$ cat src/rtl/fft_frame_src_if.sv
// Sample-memory read port plus AXI-Stream output of the FFT frame source.
// master = frame source side, slave = memory/FFT side.
interface fft_frame_src_if #(
  parameter int DATA_W = 32,
  parameter int ADDR_W = 14,
  parameter int BANK_W = 2
);
  logic                mem_rd_en;
  logic [BANK_W-1:0]   mem_bank;
  logic [ADDR_W-1:0]   mem_addr;
  logic [2*DATA_W-1:0] mem_rd_data;

  logic [2*DATA_W-1:0] m_axis_tdata;
  logic                m_axis_tvalid;
  logic                m_axis_tready;
  logic                m_axis_tlast;
  logic [BANK_W-1:0]   m_axis_tuser;

  modport master (
    output mem_rd_en, mem_bank, mem_addr,
    input  mem_rd_data,
    output m_axis_tdata, m_axis_tvalid, m_axis_tlast, m_axis_tuser,
    input  m_axis_tready
  );

  modport slave (
    input  mem_rd_en, mem_bank, mem_addr,
    output mem_rd_data,
    input  m_axis_tdata, m_axis_tvalid, m_axis_tlast, m_axis_tuser,
    output m_axis_tready
  );
endinterface

$ cat src/rtl/fft_frame_src.sv
// Banked frame source for the FFT AXI-Stream input; one frame per bank, then waits for fft_done.
// Define FRAME_SRC_REAL_ONLY_EN to zero the Q half of every output beat.
module fft_frame_src #(
  parameter int DATA_W    = 32,
  parameter int ADDR_W    = 14,
  parameter int NUM_BANKS = 4,
  parameter int BANK_W    = (NUM_BANKS > 1) ? $clog2(NUM_BANKS) : 1
) (
  input  logic               clk,
  input  logic               rst_n,
  input  logic               start,
  input  logic               continuous,
  input  logic               stop,
  input  logic [BANK_W-1:0]  start_bank,
  input  logic [ADDR_W-1:0]  frame_len_m1,
  input  logic               fft_done,
  output logic               busy,
  output logic [15:0]        frame_cnt,
  fft_frame_src_if.master    bus
);

  typedef enum logic [1:0] {S_IDLE, S_STREAM, S_WAIT_DONE} state_t;

  state_t              state_reg;
  logic                cont_reg;
  logic                stop_reg;
  logic [BANK_W-1:0]   bank_reg;
  logic [ADDR_W-1:0]   len_m1_reg;
  logic [ADDR_W-1:0]   rd_addr_reg;
  logic                rd_done_reg;
  logic                rd_last_reg;
  logic                data_vld_reg;
  logic                data_last_reg;
  logic [2*DATA_W-1:0] fifo_data_reg [2];
  logic                fifo_last_reg [2];
  logic                fifo_wr_ptr_reg;
  logic                fifo_rd_ptr_reg;
  logic [1:0]          fifo_cnt_reg;

  logic [1:0]          fifo_cnt_next;
  logic [2*DATA_W-1:0] rd_word;
  logic [BANK_W-1:0]   start_bank_safe;
  logic [BANK_W-1:0]   bank_next;
  logic                out_free;
  logic                beat_pop;
  logic                fifo_pop;
  logic                fifo_push;
  logic                bypass;
  logic                can_issue;

`ifdef FRAME_SRC_REAL_ONLY_EN
  assign rd_word = {{DATA_W{1'b0}}, bus.mem_rd_data[DATA_W-1:0]};
`else
  assign rd_word = bus.mem_rd_data;
`endif

  assign start_bank_safe = (int'(start_bank) < NUM_BANKS) ? start_bank : '0;
  assign bank_next       = (int'(bank_reg) >= NUM_BANKS - 1) ? '0 : bank_reg + 1'b1;

  // Output register sits in front of the 2-entry FIFO; returning data bypasses
  // the FIFO whenever it is empty and the output stage is free.
  assign beat_pop  = bus.m_axis_tvalid & bus.m_axis_tready;
  assign out_free  = ~bus.m_axis_tvalid | bus.m_axis_tready;
  assign fifo_pop  = out_free & (fifo_cnt_reg != 2'd0);
  assign bypass    = out_free & (fifo_cnt_reg == 2'd0) & data_vld_reg;
  assign fifo_push = data_vld_reg & ~bypass;

  always_comb begin
    fifo_cnt_next = fifo_cnt_reg;
    if (fifo_push && !fifo_pop)
      fifo_cnt_next = fifo_cnt_reg + 2'd1;
    else if (!fifo_push && fifo_pop)
      fifo_cnt_next = fifo_cnt_reg - 2'd1;
  end

  // Credit check: FIFO entries after this edge plus the read still on its way
  // must leave room for the new read even if the sink stalls from now on.
  assign can_issue = (fifo_cnt_next + {1'b0, bus.mem_rd_en}) < 2'd2;

  always_ff @(posedge clk) begin
    if (!rst_n) begin
      state_reg         <= S_IDLE;
      cont_reg          <= 1'b0;
      stop_reg          <= 1'b0;
      bank_reg          <= '0;
      len_m1_reg        <= '0;
      rd_addr_reg       <= '0;
      rd_done_reg       <= 1'b0;
      rd_last_reg       <= 1'b0;
      data_vld_reg      <= 1'b0;
      data_last_reg     <= 1'b0;
      fifo_wr_ptr_reg   <= 1'b0;
      fifo_rd_ptr_reg   <= 1'b0;
      fifo_cnt_reg      <= 2'd0;
      bus.mem_rd_en     <= 1'b0;
      bus.mem_bank      <= '0;
      bus.mem_addr      <= '0;
      bus.m_axis_tdata  <= '0;
      bus.m_axis_tvalid <= 1'b0;
      bus.m_axis_tlast  <= 1'b0;
      bus.m_axis_tuser  <= '0;
      busy              <= 1'b0;
      frame_cnt         <= 16'd0;
    end else begin
      bus.mem_rd_en <= 1'b0;
      data_vld_reg  <= bus.mem_rd_en;
      data_last_reg <= rd_last_reg;

      if (fifo_push) begin
        fifo_data_reg[fifo_wr_ptr_reg] <= rd_word;
        fifo_last_reg[fifo_wr_ptr_reg] <= data_last_reg;
        fifo_wr_ptr_reg                <= ~fifo_wr_ptr_reg;
      end
      if (fifo_pop)
        fifo_rd_ptr_reg <= ~fifo_rd_ptr_reg;
      fifo_cnt_reg <= fifo_cnt_next;

      if (out_free) begin
        if (fifo_pop) begin
          bus.m_axis_tvalid <= 1'b1;
          bus.m_axis_tdata  <= fifo_data_reg[fifo_rd_ptr_reg];
          bus.m_axis_tlast  <= fifo_last_reg[fifo_rd_ptr_reg];
          bus.m_axis_tuser  <= bank_reg;
        end else if (bypass) begin
          bus.m_axis_tvalid <= 1'b1;
          bus.m_axis_tdata  <= rd_word;
          bus.m_axis_tlast  <= data_last_reg;
          bus.m_axis_tuser  <= bank_reg;
        end else begin
          bus.m_axis_tvalid <= 1'b0;
        end
      end

      case (state_reg)
        S_IDLE: begin
          if (start) begin
            cont_reg      <= continuous;
            len_m1_reg    <= frame_len_m1;
            bank_reg      <= start_bank_safe;
            bus.mem_rd_en <= 1'b1;
            bus.mem_addr  <= '0;
            bus.mem_bank  <= start_bank_safe;
            rd_addr_reg   <= ADDR_W'(1);
            rd_done_reg   <= (frame_len_m1 == '0);
            rd_last_reg   <= (frame_len_m1 == '0);
            busy          <= 1'b1;
            state_reg     <= S_STREAM;
          end
        end

        S_STREAM: begin
          if (stop)
            stop_reg <= 1'b1;
          if (!rd_done_reg && can_issue) begin
            bus.mem_rd_en <= 1'b1;
            bus.mem_addr  <= rd_addr_reg;
            bus.mem_bank  <= bank_reg;
            rd_addr_reg   <= rd_addr_reg + 1'b1;
            rd_done_reg   <= (rd_addr_reg == len_m1_reg);
            rd_last_reg   <= (rd_addr_reg == len_m1_reg);
          end
          if (beat_pop && bus.m_axis_tlast)
            state_reg <= S_WAIT_DONE;
        end

        S_WAIT_DONE: begin
          if (stop)
            stop_reg <= 1'b1;
          if (fft_done) begin
            frame_cnt <= frame_cnt + 16'd1;
            bank_reg  <= bank_next;
            if (cont_reg && !stop_reg && !stop) begin
              bus.mem_rd_en <= 1'b1;
              bus.mem_addr  <= '0;
              bus.mem_bank  <= bank_next;
              rd_addr_reg   <= ADDR_W'(1);
              rd_done_reg   <= (len_m1_reg == '0);
              rd_last_reg   <= (len_m1_reg == '0);
              state_reg     <= S_STREAM;
            end else begin
              stop_reg  <= 1'b0;
              busy      <= 1'b0;
              state_reg <= S_IDLE;
            end
          end
        end

        default: state_reg <= S_IDLE;
      endcase
    end
  end

endmodule

$ cat src/flat_wrapper.sv
// flat-port wrapper written by rule: the top's interface ports become plain ports
module fft_frame_src_flat 
#(
  parameter int DATA_W    = 32,
  parameter int ADDR_W    = 14,
  parameter int NUM_BANKS = 4,
  parameter int BANK_W    = (NUM_BANKS > 1) ? $clog2(NUM_BANKS) : 1
)
  (clk, rst_n, start, continuous, stop, start_bank, frame_len_m1, fft_done, busy, frame_cnt, bus_mem_rd_en, bus_mem_bank, bus_mem_addr, bus_mem_rd_data, bus_m_axis_tdata, bus_m_axis_tvalid, bus_m_axis_tlast, bus_m_axis_tuser, bus_m_axis_tready);
  fft_frame_src_if #(.DATA_W(DATA_W), .ADDR_W(ADDR_W), .BANK_W(BANK_W)) bus_i ();
  input  logic clk;
  input  logic rst_n;
  input  logic start;
  input  logic continuous;
  input  logic stop;
  input  logic [BANK_W-1:0] start_bank;
  input  logic [ADDR_W-1:0] frame_len_m1;
  input  logic fft_done;
  output logic busy;
  output logic [15:0] frame_cnt;
  output wire logic [$bits(bus_i.mem_rd_en)-1:0] bus_mem_rd_en;
  output wire logic [$bits(bus_i.mem_bank)-1:0] bus_mem_bank;
  output wire logic [$bits(bus_i.mem_addr)-1:0] bus_mem_addr;
  input wire logic [$bits(bus_i.mem_rd_data)-1:0] bus_mem_rd_data;
  output wire logic [$bits(bus_i.m_axis_tdata)-1:0] bus_m_axis_tdata;
  output wire logic [$bits(bus_i.m_axis_tvalid)-1:0] bus_m_axis_tvalid;
  output wire logic [$bits(bus_i.m_axis_tlast)-1:0] bus_m_axis_tlast;
  output wire logic [$bits(bus_i.m_axis_tuser)-1:0] bus_m_axis_tuser;
  input wire logic [$bits(bus_i.m_axis_tready)-1:0] bus_m_axis_tready;
  assign bus_mem_rd_en = bus_i.mem_rd_en;
  assign bus_mem_bank = bus_i.mem_bank;
  assign bus_mem_addr = bus_i.mem_addr;
  assign bus_i.mem_rd_data = bus_mem_rd_data;
  assign bus_m_axis_tdata = bus_i.m_axis_tdata;
  assign bus_m_axis_tvalid = bus_i.m_axis_tvalid;
  assign bus_m_axis_tlast = bus_i.m_axis_tlast;
  assign bus_m_axis_tuser = bus_i.m_axis_tuser;
  assign bus_i.m_axis_tready = bus_m_axis_tready;
  fft_frame_src #(.DATA_W(DATA_W), .ADDR_W(ADDR_W), .NUM_BANKS(NUM_BANKS), .BANK_W(BANK_W)) u_core (.clk(clk), .rst_n(rst_n), .start(start), .continuous(continuous), .stop(stop), .start_bank(start_bank), .frame_len_m1(frame_len_m1), .fft_done(fft_done), .busy(busy), .frame_cnt(frame_cnt), .bus(bus_i));
endmodule
$ cat config.mk
export PLATFORM = asap7
export DESIGN_NAME = fft_frame_src_flat
export DESIGN_NICKNAME = d
export VERILOG_FILES = /design/src/rtl/fft_frame_src_if.sv /design/src/rtl/fft_frame_src.sv /design/src/flat_wrapper.sv
export SDC_FILE = /design/constraint.sdc
export NUM_CORES = 1
export LEC_CHECK = 0
export BUFFER_PORTS_ARGS = -buffer_cell BUFx2_ASAP7_75t_R
export CAP_MARGIN = 20
export CORE_AREA = 3 3 20.9 21.1
export CORNER = WC
export DETAILED_ROUTE_END_ITERATION = 16
export DIE_AREA = 0 0 23.9 24.1
export PLACE_DENSITY = 0.84
export SETUP_SLACK_MARGIN = 30.0
export SYNTH_ARGS = -nofsm -noshare
export SYNTH_HDL_FRONTEND = slang
export SYNTH_SLANG_ARGS = --single-unit
$ cat constraint.sdc
# times in ps, capacitances in fF
create_clock -name clk -period 575 [get_ports clk]
set_input_delay 0 -clock clk [delete_from_list [all_inputs] [get_ports clk]]
set_output_delay 0 -clock clk [all_outputs]
set_load 2 [all_outputs]
Word-level counts from Yosys, hierarchy flattened
Memory sizes are Yosys's and may differ from the RTL's. A register that Yosys moved wholly into a read port is not among the register bits.
Cells that the tools add are included.
{ "word_totals": {"regBits": 143, "ram_bits": 130, "inputBits": 87, "memories": 2} }
{ "op_classes": {"n_addsub": 6, "n_lt_le_gt_ge": 2, "n_eq_ne": 9, "n_mux": 58, "n_bitwise": 10, "n_reduce_logical": 27} }
{ "memory_table": {"columns": ["name", "depth", "width", "rd", "rd_ports_with_merged_regs", "write_ports", "line_no", "rtl"], "rows": [
  ["u_core.fifo_data_reg", 2, 64, 1, 1, 1, "fft_frame_src.sv:34", "logic [2*DATA_W-1:0] fifo_data_reg [2];"],
  ["u_core.fifo_last_reg", 2, 1, 1, 1, 1, "fft_frame_src.sv:35", "logic fifo_last_reg [2];"]
]} }
{ "ops": {"columns": ["op", "count"], "rows": [
  ["two-way mux 64 bit", 2],
  ["two-way mux 14 bit", 8],
  ["one-hot mux 14 bit (3 select lines)", 2],
  ["zero test 14 bit", 2],
  ["two-way mux 1 bit", 26],
  ["two-way mux 2 bit", 13],
  ["adder 16 x 1 -> 16 bit (second input constant)", 1],
  ["adder 14 x 1 -> 14 bit (second input constant)", 1],
  ["== test 14 bit", 1],
  ["one-hot mux 2 bit (3 select lines)", 2],
  ["nonzero test 2 bit", 4],
  ["logical AND 1 bit", 6],
  ["inequality test 2 x 1 -> 1 bit (second input constant)", 3],
  ["inequality test 2 bit (second input constant)", 3],
  ["one-hot mux 1 bit (3 select lines)", 2],
  ["AND reduction 2 bit", 3],
  ["AND reduction 3 bit", 2],
  ["bitwise AND 1 bit", 5],
  ["zero test 1 bit", 5],
  ["AND reduction 5 bit", 1],
  ["adder 2 x 1 -> 2 bit (second input constant)", 2],
  ["zero test 2 bit", 2],
  ["NOT 1 bit", 4],
  ["one-hot mux 1 bit (2 select lines)", 2],
  ["10 further kinds", 10]
]} }

Longest topological paths before layout
Gate-level depths: netlist of run 1.
{ "logic_depth": {"depth_word": 15, "ltp_mapped": 9, "depth_no_buf": 6} }

Least setup slack after synthesis of run 1
Ideal clock, no wire load.
{ "synth_timing": {"path_kind": "reg2reg", "start": "reg u_core.state_reg[0]", "end": "reg u_core.frame_cnt[15]", "arrival_ps": 471.6, "required_ps": 545.8, "slack_ps": 74.2, "stages_incl_launch_ff": 7, "n_path_buf": 0, "synth_period_minus_slack_ps": 500.8, "path_cell_list": "DFFHQNx1 > INVx2 > OR5x1 > OR5x1 > OR5x1 > OAI21x1 > AND3x2"} }
{ "synth_via": {"elab_chain_len": 2} }
{ "synth_rtl": {"columns": ["element", "line_no", "rtl"], "rows": [
  ["start: declaration", "fft_frame_src.sv:24", "state_t state_reg;"],
  ["start signal: assignment", "fft_frame_src.sv:82", "state_reg <= S_IDLE;"],
  ["start signal: assignment", "fft_frame_src.sv:147", "state_reg <= S_STREAM;"],
  ["start signal: assignment", "fft_frame_src.sv:163", "state_reg <= S_WAIT_DONE;"],
  ["== test 2 bit", "fft_frame_src.sv:134", "case (state_reg)"],
  ["AND reduction 2 bit (no line)", null, null],
  ["end signal: assignment", "fft_frame_src.sv:170", "frame_cnt <= frame_cnt + 16'd1;"],
  ["end: declaration", "fft_frame_src.sv:18", "output logic [15:0] frame_cnt,"]
]} }
Every way passes these cells.
A chain may end at the register's enable or synchronous reset.

Worst setup path after layout of run 1
Ends and elaborated chain as after synthesis.

==> results of run 1 <==
[metal layers]
metal,global-route usage (%),routed length (um),vias up
M2,18.80,1518,7741
M5,2.553,202,0
M3,18.92,2316,1195
M7,0,0,-
M6,0,0,0
M4,3.711,661,181
M1,-,-,5870
[cell families after synthesis]
kind of cell,Yosys count
simple gates,361
compound gates,474
xor+xnor,21
flops,274
buf+inv,324
[worst register-to-register path, stage by stage (launching register included)]
cell	delay (ps)
DFFHQNx1	90
INVx2	34
OR5x1	102
OR5x1	99
OR5x1	103
OAI21x1	27
AND3x2	44
[how the worst min path moves through the flow]
stage,start,endpoint,slack (ps),cells past startpoint
after floorplan,bus_mem_rd_data[59],u_core.fifo_data_reg[0][59],13,1
after global placement,bus_mem_rd_data[41],u_core.fifo_data_reg[1][41],43,2
after detailed placement,bus_mem_rd_data[36],u_core.fifo_data_reg[1][36],42,2
after CTS,frame_len_m1[9],u_core.len_m1_reg[9],-86,2
after global routing,bus_mem_rd_data[5],u_core.fifo_data_reg[0][5],0.8,6
final,bus_mem_rd_data[36],u_core.fifo_data_reg[0][36],7,6
[placed cells by master (no fill, tap or decap), types with 12 or more instances in the layout]
| cell | count |
|---|---|
| OAI21x1 | 12 |
| AND2x2 | 26 |
| BUFx8 | 32 |
| OR3x1 | 22 |
| OA21x2 | 79 |
| BUFx2 | 614 |
| INVx1 | 187 |
| AO21x1 | 203 |
| OR4x1 | 17 |
| OA211x2 | 155 |
| NOR2x1 | 139 |
| AND3x1 | 23 |
| XNOR2x2 | 20 |
| DFFHQNx1 | 273 |
| NAND2x1 | 108 |
[metrics by stage]
step                      power, mW  setup slack, ps  std cells  util (%)  instance area, um2
after CTS                     1.093            49.39       2067     70.85               225.7
after global routing          1.132            33.07       2125     72.20               230.0
final                         1.104            50.35       2125     72.20               230.0
after global placement       0.7199            66.68       1664     60.44               192.5
after floorplan              0.6907            74.15       1454         -               182.2
after detailed placement     0.7227            59.67       1664     60.44               192.5
[final cells by class]
class / count / area [um2]
Clock buffer: 56 / 7.844
Sequential cell: 274 / 79.93
Timing Repair Buffer: 618 / 45.90
Multi-Input combinational cell: 856 / 84.16
Fill cell: 1283 / 88.54
Tap cell: 132 / 3.849
Inverter: 189 / 8.296
[power breakdown]
part / leakage [nW] / internal (mW) / switching [mW] / total [mW]
Clock: 140 / 0.194 / 0.152 / 0.346
Sequential: 815 / 0.510 / 0.0287 / 0.539
Combinational: 2050 / 0.130 / 0.0867 / 0.219
Total: 3000 / 0.833 / 0.268 / 1.10
[timing repair]
action                                 in CTS  in global routing
endpoints found under the hold margin     229                 64
hold buffers                              347                 58
gates resized for setup                     0                  3
setup endpoints to repair                   0                 20
==> out/metrics.csv, run 1 <==
metric,value,unit
CP Launch Point,u_core.state_reg[0],
CP top delay family,simple AND/OR/NAND/NOR gates,
Simple-Gate Fraction of Synth Area,17.69,%
clock latency on the worst-skew pair,135,ps
clk sink count,274,
relative slew slack,34.35,%
initial core utilization,57.21,%
Detailed Routing Iterations Pass 1,4,
post-synthesis cell count,1454,
fin crit period,524.6,ps
synth top area cells,"DFFHQNx1 44%, OA211x2 9.9%, AO21x1 9.7%",
number of cells on the critical path,6,
IO Port Bufs,188,
DR vias,14987,
max-slew violations,0,
routability cong.,0.5493,
# nets final,2061,
Synth Net Count,1541,
hold crit path type,input port to register,
share of layout cells above drive strength 1,48.67,%
top-area cell type share of the netlist area,43.85,%
status,finished clean,
r2r worst-path depth,6,
"Slowest-stage cell, CP",OR5x1,
DR vias/cell,7.053,
Setup crit end,u_core.frame_cnt[15],
clk slew on worst S/H paths,23,ps
maximum vdd drop,0.001568,V
Iter 0 DRT Violations,385,
CP peak stage delay,103,ps
Root Driver,BUFx4,
clk buf depth,3,
CP endpoint kind,register,
CP Cell Sequence,INVx2 -> OR5x1 -> OR5x1 -> OR5x1 -> OAI21x1 -> AND3x2,
Max-Cap Viols,0,
TritonCTS clock tree,built,
WS Path Type,register to register,
worst-path fanout max,8,
Adder-Cell Fraction of Synth Area,0,%
site row count,66,
crit start category,register,
critical path arrival,633,ps
total gr overflow,0,
final hold violations,0,
dominant synthesized flop cell,DFFHQNx1,
Synth Area per Inst,0.1253,um2
Critical Path Most Common Cell,OR5x1,
CTS Buf Count,35,
vias in the first global route,13641,
synth warn,1,
RSZ-0062 raised after global routing,false,
Crit Reg-Reg Startpoint,u_core.state_reg[0],
f_max,1906,MHz
Die Y,24.10,um
antenna violation net count after detailed routing,0,
"Seq/Total Area, Yosys",43.85,%
Synth Cell Area,182.2,um2
Netlist cell types,27,
Worst Skew,11.06,ps
Top Ports,189,
Leak Pwr,3004,nW
FF-to-FF End,u_core.frame_cnt[15],
Final Cycle Share,91.24,%
WL per Instance,2.211,um
Final TNS setup,0,ps
post-CTS setup buffer count,0,
synthesized flop and latch total,274,
Residual DRC,0,
die area,576.0,um2
GRT Total Usage,9.077,%
Min Hold Slack,6.967,ps
CP bufs+invs,1,
"Req. time, crit path",683,ps
die width,23.90,um
Compound-Gate Fraction of Synth Area,26.64,%
final setup vio count,0,
dpl hpwl,2699,um
post-synthesis xor/xnor area fraction,1.856,%
commonest cells in the netlist,"274 x DFFHQNx1, 203 x AO21x1, 188 x INVx1, 155 x OA211x2, 139 x NOR2x1",
first-pass GRT wire length,6912,um
H-tree Lvls,2,
Yosys top cell by area,DFFHQNx1,
drt total wl,4698,um
largest family of logic cells by synthesized area,compound AO/OA/AOI/OAI gates,
number of flip-flops in the largest register,128,
Core Box Area,318.5,um2
PwrDens,4800,nW/um2
ys async rst share,0,%
worst-margin pin slew,210.1,ps
Syn-to-layout area delta,26.20,%
most frequent cell after synthesis,DFFHQNx1,
diode count,0,
Worst R2R Setup Slack,50,ps
largest net degree at the start of global routing,78,
Power figures use the tool's default switching activity.
==> run 2: changes to the inputs <==
--- a/config.mk
+++ b/config.mk
@@ -12,7 +12,7 @@
 export DETAILED_ROUTE_END_ITERATION = 16
 export DIE_AREA = 0 0 23.9 24.1
 export PLACE_DENSITY = 0.84
-export SETUP_SLACK_MARGIN = 30.0
+export SETUP_SLACK_MARGIN = 10.0
 export SYNTH_ARGS = -nofsm -noshare
 export SYNTH_HDL_FRONTEND = slang
 export SYNTH_SLANG_ARGS = --single-unit
==> constraint.sdc (replaced) <==
# times in ps, capacitances in fF
create_clock -name clk -period 575 [get_ports clk]
set_input_delay 0 -clock clk [delete_from_list [all_inputs] [get_ports clk]]
set_output_delay 0 -clock clk [all_outputs]
set_load 1 [all_outputs]
==> out/metrics.csv, run 2 (synthesis gave the netlist of run 1 again) <==
metric,value,unit
status,finished clean,
CP Cell Sequence,BUFx2 -> AO21x1 -> AND3x1 -> AOI21x1 -> BUFx3 -> NAND2x2 -> OAI22x1,
Residual DRC,0,
IO Port Bufs,188,
Die Y,24.10,um
relative slew slack,33.43,%
fin crit period,536.0,ps
Max-Cap Viols,0,
dpl hpwl,2699,um
post-CTS setup buffer count,0,
total gr overflow,0,
CTS Buf Count,35,
wire length on M2,1510,um
post-place setup slack,59.67,ps
"Req. time, crit path",680,ps
Root Driver,BUFx4,
clk buf depth,3,
Core Box Area,318.5,um2
Syn-to-layout area delta,26.16,%
share of layout cells above drive strength 1,48.67,%
largest net degree at the start of global routing,78,
hold crit path type,input port to register,
drt total wl,4694,um
"Slowest-stage cell, CP",DFFHQNx1,
Sequential Area,79.93,um2
crit start category,register,
Final TNS setup,0,ps
clk slew on worst S/H paths,23,ps
WL per Instance,2.209,um
PwrDens,4781,nW/um2
worst-path fanout max,20,
RSZ-0062 raised after global routing,false,
"commonest non-fill, non-tap cells in the layout","614 x BUFx2, 273 x DFFHQNx1, 203 x AO21x1, 187 x INVx1, 155 x OA211x2",
die width,23.90,um
Worst R2R Setup Slack,39,ps
clk sink count,274,
Detailed Routing Iterations Pass 1,4,
Top Ports,189,
worst-margin pin slew,213.0,ps
M3 WL,2316,um
f_max,1866,MHz
vias in the first global route,13641,
TritonCTS clock tree,built,
clock latency on the worst-skew pair,135,ps
CP endpoint kind,register,
max-slew violations,0,
Iter 0 DRT Violations,372,
fill cell count,1286,
Final Cycle Share,93.22,%
final worst setup slack,39.00,ps
routability cong.,0.5493,
maximum vdd drop,0.001565,V
site row count,66,
H-tree Lvls,2,
Worst Skew,11.40,ps
first-pass GRT wire length,6912,um
WS Path Type,register to register,
final hold violations,0,
Leak Pwr,3000,nW
diode count,0,
area of the multi-input gates,84.16,um2
critical path arrival,641,ps
DR vias,14905,
CP peak stage delay,110,ps
number of flip-flops in the largest register,128,
final setup vio count,0,
M4 WL,668,um
GRT Total Usage,9.077,%
Min Hold Slack,7.171,ps
# nets final,2061,
die area,576.0,um2
DR vias/cell,7.014,
initial core utilization,57.21,%
"most common cell after layout, fill and taps aside",BUFx2,
post-cts sizing count,0,
antenna violation net count after detailed routing,0,
-- run 2: cell count changes in the layout (fill, tap and decap cells not counted) --
cell	delta
BUFx3	+1
BUFx6f	+1
BUFx10	-1
BUFx4f	-1
-- run 2: power by group --
group | switching [mW] | internal (mW)
registers | 0.0287 | 0.510
logic | 0.0827 | 0.130
clock network | 0.152 | 0.194
-- run 2: stage by stage --
step | util, % | power, mW | area [um2] | std cells
floorplan | - | 0.6868 | 182.2 | 1454
CTS | 70.85 | 1.089 | 225.7 | 2067
detailed placement | 60.44 | 0.7187 | 192.5 | 1664
global placement | 60.44 | 0.7159 | 192.5 | 1664
global route | 72.17 | 1.128 | 229.9 | 2125
finish | 72.17 | 1.099 | 229.9 | 2125
-- run 2: final timing paths --
| kind | start | endpoint | cells past startpoint |
|---|---|---|---|
| worst max register to register | u_core.state_reg[1] | u_core.bus.mem_addr[3] | 7 |
| worst min-delay path | bus_mem_rd_data[36] | u_core.fifo_data_reg[0][36] | 6 |
| worst max-delay path | u_core.state_reg[1] | u_core.bus.mem_addr[3] | 7 |
| worst min register to register | u_core.bus.mem_addr[9] | u_core.bus.mem_addr[9] | 1 |
-- run 2: area by class of cell --
type | instances | share of cell area (%)
repair buffers | 618 | 19.93
clock buffers | 56 | 3.412
inverters | 189 | 3.609
flip-flops and latches | 274 | 34.77
multi-input cells | 856 | 36.61
well taps | 132 | 1.674
-- run 2: timing repair --
item,4_1_cts,5_1_grt
setup endpoints to repair,0,0
endpoints found under the hold margin,229,64
hold buffers,347,58
-- run 2: per-layer routing --
metal,vias to the layer above,track usage (%)
M1,5870,-
M2,7700,18.80
M3,1160,18.92
M4,173,3.711
M5,2,2.553
M6,0,0
M7,-,0
-- run 2: critical path: cells and delay by family, from the launching register on --
kind / cells / cell delay (ps)
simple gates: 2 / 102
buf+inv: 2 / 148
flops: 1 / 110
compound gates: 3 / 140
==> run 3: changes to the inputs <==
--- a/config.mk
+++ b/config.mk
@@ -5,13 +5,15 @@
 export SDC_FILE = /design/constraint.sdc
 export NUM_CORES = 1
 export LEC_CHECK = 0
+export ABC_CLOCK_PERIOD_IN_PS = 460
 export BUFFER_PORTS_ARGS = -buffer_cell BUFx2_ASAP7_75t_R
 export CAP_MARGIN = 20
-export CORE_AREA = 3 3 20.9 21.1
+export CORE_AREA = 3 3 21.7 21.9
 export CORNER = WC
 export DETAILED_ROUTE_END_ITERATION = 16
-export DIE_AREA = 0 0 23.9 24.1
-export PLACE_DENSITY = 0.84
+export DIE_AREA = 0 0 24.7 24.9
+export HOLD_SLACK_MARGIN = 2.0
+export PLACE_DENSITY = 0.81
 export SETUP_SLACK_MARGIN = 10.0
 export SYNTH_ARGS = -nofsm -noshare
 export SYNTH_HDL_FRONTEND = slang
==> constraint.sdc (replaced) <==
# times in ps, capacitances in fF
create_clock -name clk -period 460 [get_ports clk]
set_input_delay 0 -clock clk [delete_from_list [all_inputs] [get_ports clk]]
set_output_delay 0 -clock clk [all_outputs]
set_load 1 [all_outputs]
==> out/metrics.csv, run 3 (synthesis gave the netlist of run 1 again) <==
metric,value,unit
worst-path fanout max,4,
Seq pwr share,48.1,%
largest net degree at the start of global routing,105,
vias in the first global route,14040,
Hold Path Depth,6,
clk buf depth,3,
Worst Min Path Start,bus_mem_rd_data[53],
share of layout cells above drive strength 1,50.24,%
clk slew on worst S/H paths,22,ps
Util after Layout,67.94,%
f_max,2225,MHz
GRT Total Usage,8.801,%
Root Driver,BUFx4,
Max-Cap Viols,0,
diode count,0,
Min Hold Slack,11.79,ps
status,finished clean,
dpl hpwl,2832,um
Residual DRC,0,
final setup vio count,0,
Worst Hold Endpoint,u_core.fifo_data_reg[0][53],
Psw,0.3337,mW
WS Path Type,register to register,
Final TNS setup,0,ps
Syn-to-layout area delta,29.40,%
maximum vdd drop,0.002227,V
WL per Instance,2.157,um
"commonest non-fill, non-tap cells in the layout","647 x BUFx2, 273 x DFFHQNx1, 203 x AO21x1, 187 x INVx1, 155 x OA211x2",
Final Cycle Share,97.72,%
number of flip-flops in the largest register,128,
total power,1.400,mW
Detailed Routing Iterations Pass 1,4,
Top Ports,189,
IO Port Bufs,188,
max-slew violations,0,
antenna violation net count after detailed routing,0,
final worst setup slack,10.51,ps
internal power,1.063,mW
Worst Skew,10.28,ps
RSZ-0062 raised after global routing,true,
TritonCTS clock tree,built,
Die Y,24.90,um
"Req. time, crit path",571,ps
Core Box Area,347.1,um2
clock share of power,32.8,%
final hold violations,0,
switching part of the total,23.84,%
# nets final,2112,
DR vias/cell,6.917,
die width,24.70,um
fin crit period,449.5,ps
r2r worst-path depth,6,
Worst R2R Setup Slack,11,ps
relative slew slack,27.22,%
clock latency on the worst-skew pair,137,ps
H-tree Lvls,2,
CP endpoint kind,register,
die area,615.0,um2
PwrDens,5936,nW/um2
Leak Pwr,3125,nW
CTS Buf Count,35,
initial core utilization,52.50,%
site row count,69,
total gr overflow,0,
first-pass GRT wire length,7189,um
Crit Reg-Reg Startpoint,u_core.state_reg[0],
Gate power share,19.2,%
post-place setup slack,9.961,ps
critical path arrival,561,ps
drt total wl,4720,um
crit start category,register,
hold crit path type,input port to register,
FF-to-FF End,u_core.frame_cnt[15],
worst-margin pin slew,232.9,ps
Iter 0 DRT Violations,361,
DR vias,15135,
"most common cell after layout, fill and taps aside",BUFx2,
routability cong.,0.5492,
clk sink count,274,
==> run 3: worst max path at each step <==
stage | start | end
3_3_place_gp | u_core.state_reg[0] | u_core.frame_cnt[15]
6_report | u_core.state_reg[0] | u_core.frame_cnt[15]
3_5_place_dp | u_core.data_vld_reg | u_core.rd_addr_reg[13]
5_1_grt | u_core.fifo_cnt_reg[1] | u_core.fifo_data_reg[0][59]
2_1_floorplan | u_core.state_reg[0] | u_core.frame_cnt[15]
4_1_cts | u_core.state_reg[0] | u_core.frame_cnt[15]
==> run 3: critical path: stages, from the launching register on <==
cell and delay, ps:
DFFHQNx1 84, INVx2 16, OR5x1 79, OR5x1 79
OR5x1 98, OAI21x1 25, AND3x2 43
==> run 3: per-stage QoR <==
stage,cell area (um2),instances
2_1_floorplan,182.7,1454
3_3_place_gp,196.9,1712
3_5_place_dp,196.9,1712
4_1_cts,231.4,2130
5_1_grt,235.8,2188
6_report,235.8,2188
==> run 3: metal layers <==
layer / global-route usage, % / wire length, um
M2: 17.61 / 1558
M3: 18.46 / 2300
M4: 3.850 / 627
M5: 2.838 / 232
M6: 0 / 0
M7: 0 / 0
==> run 3: power by group through the flow <==
stage | Clock (mW) | Sequential [mW] | Combinational, mW
finish | 0.459 | 0.673 | 0.268
global route | 0.481 | 0.675 | 0.281
CTS | 0.461 | 0.672 | 0.255
detailed placement | 0 | 0.689 | 0.212
global placement | 0 | 0.689 | 0.210
floorplan | 0 | 0.687 | 0.172
==> run 3: area by class of cell <==
type                            instances  area [um2]
Fill cell                            1457       111.3
Tap cell                              138       4.024
Inverter                              189       8.296
Timing Repair Buffer                  669       50.61
Sequential cell                       274       79.93
Multi-Input combinational cell        856       84.36
Clock inverter                          1     0.07290
Clock buffer                           61       8.515
==> run 3: timing repair <==
item	CTS	global route
setup buffers	0	4
hold buffers	356	53
gates cloned	0	1
pin swaps	0	2
endpoints found under the hold margin	223	31
endpoints found under the setup margin	2	132
gates resized for setup	1	8
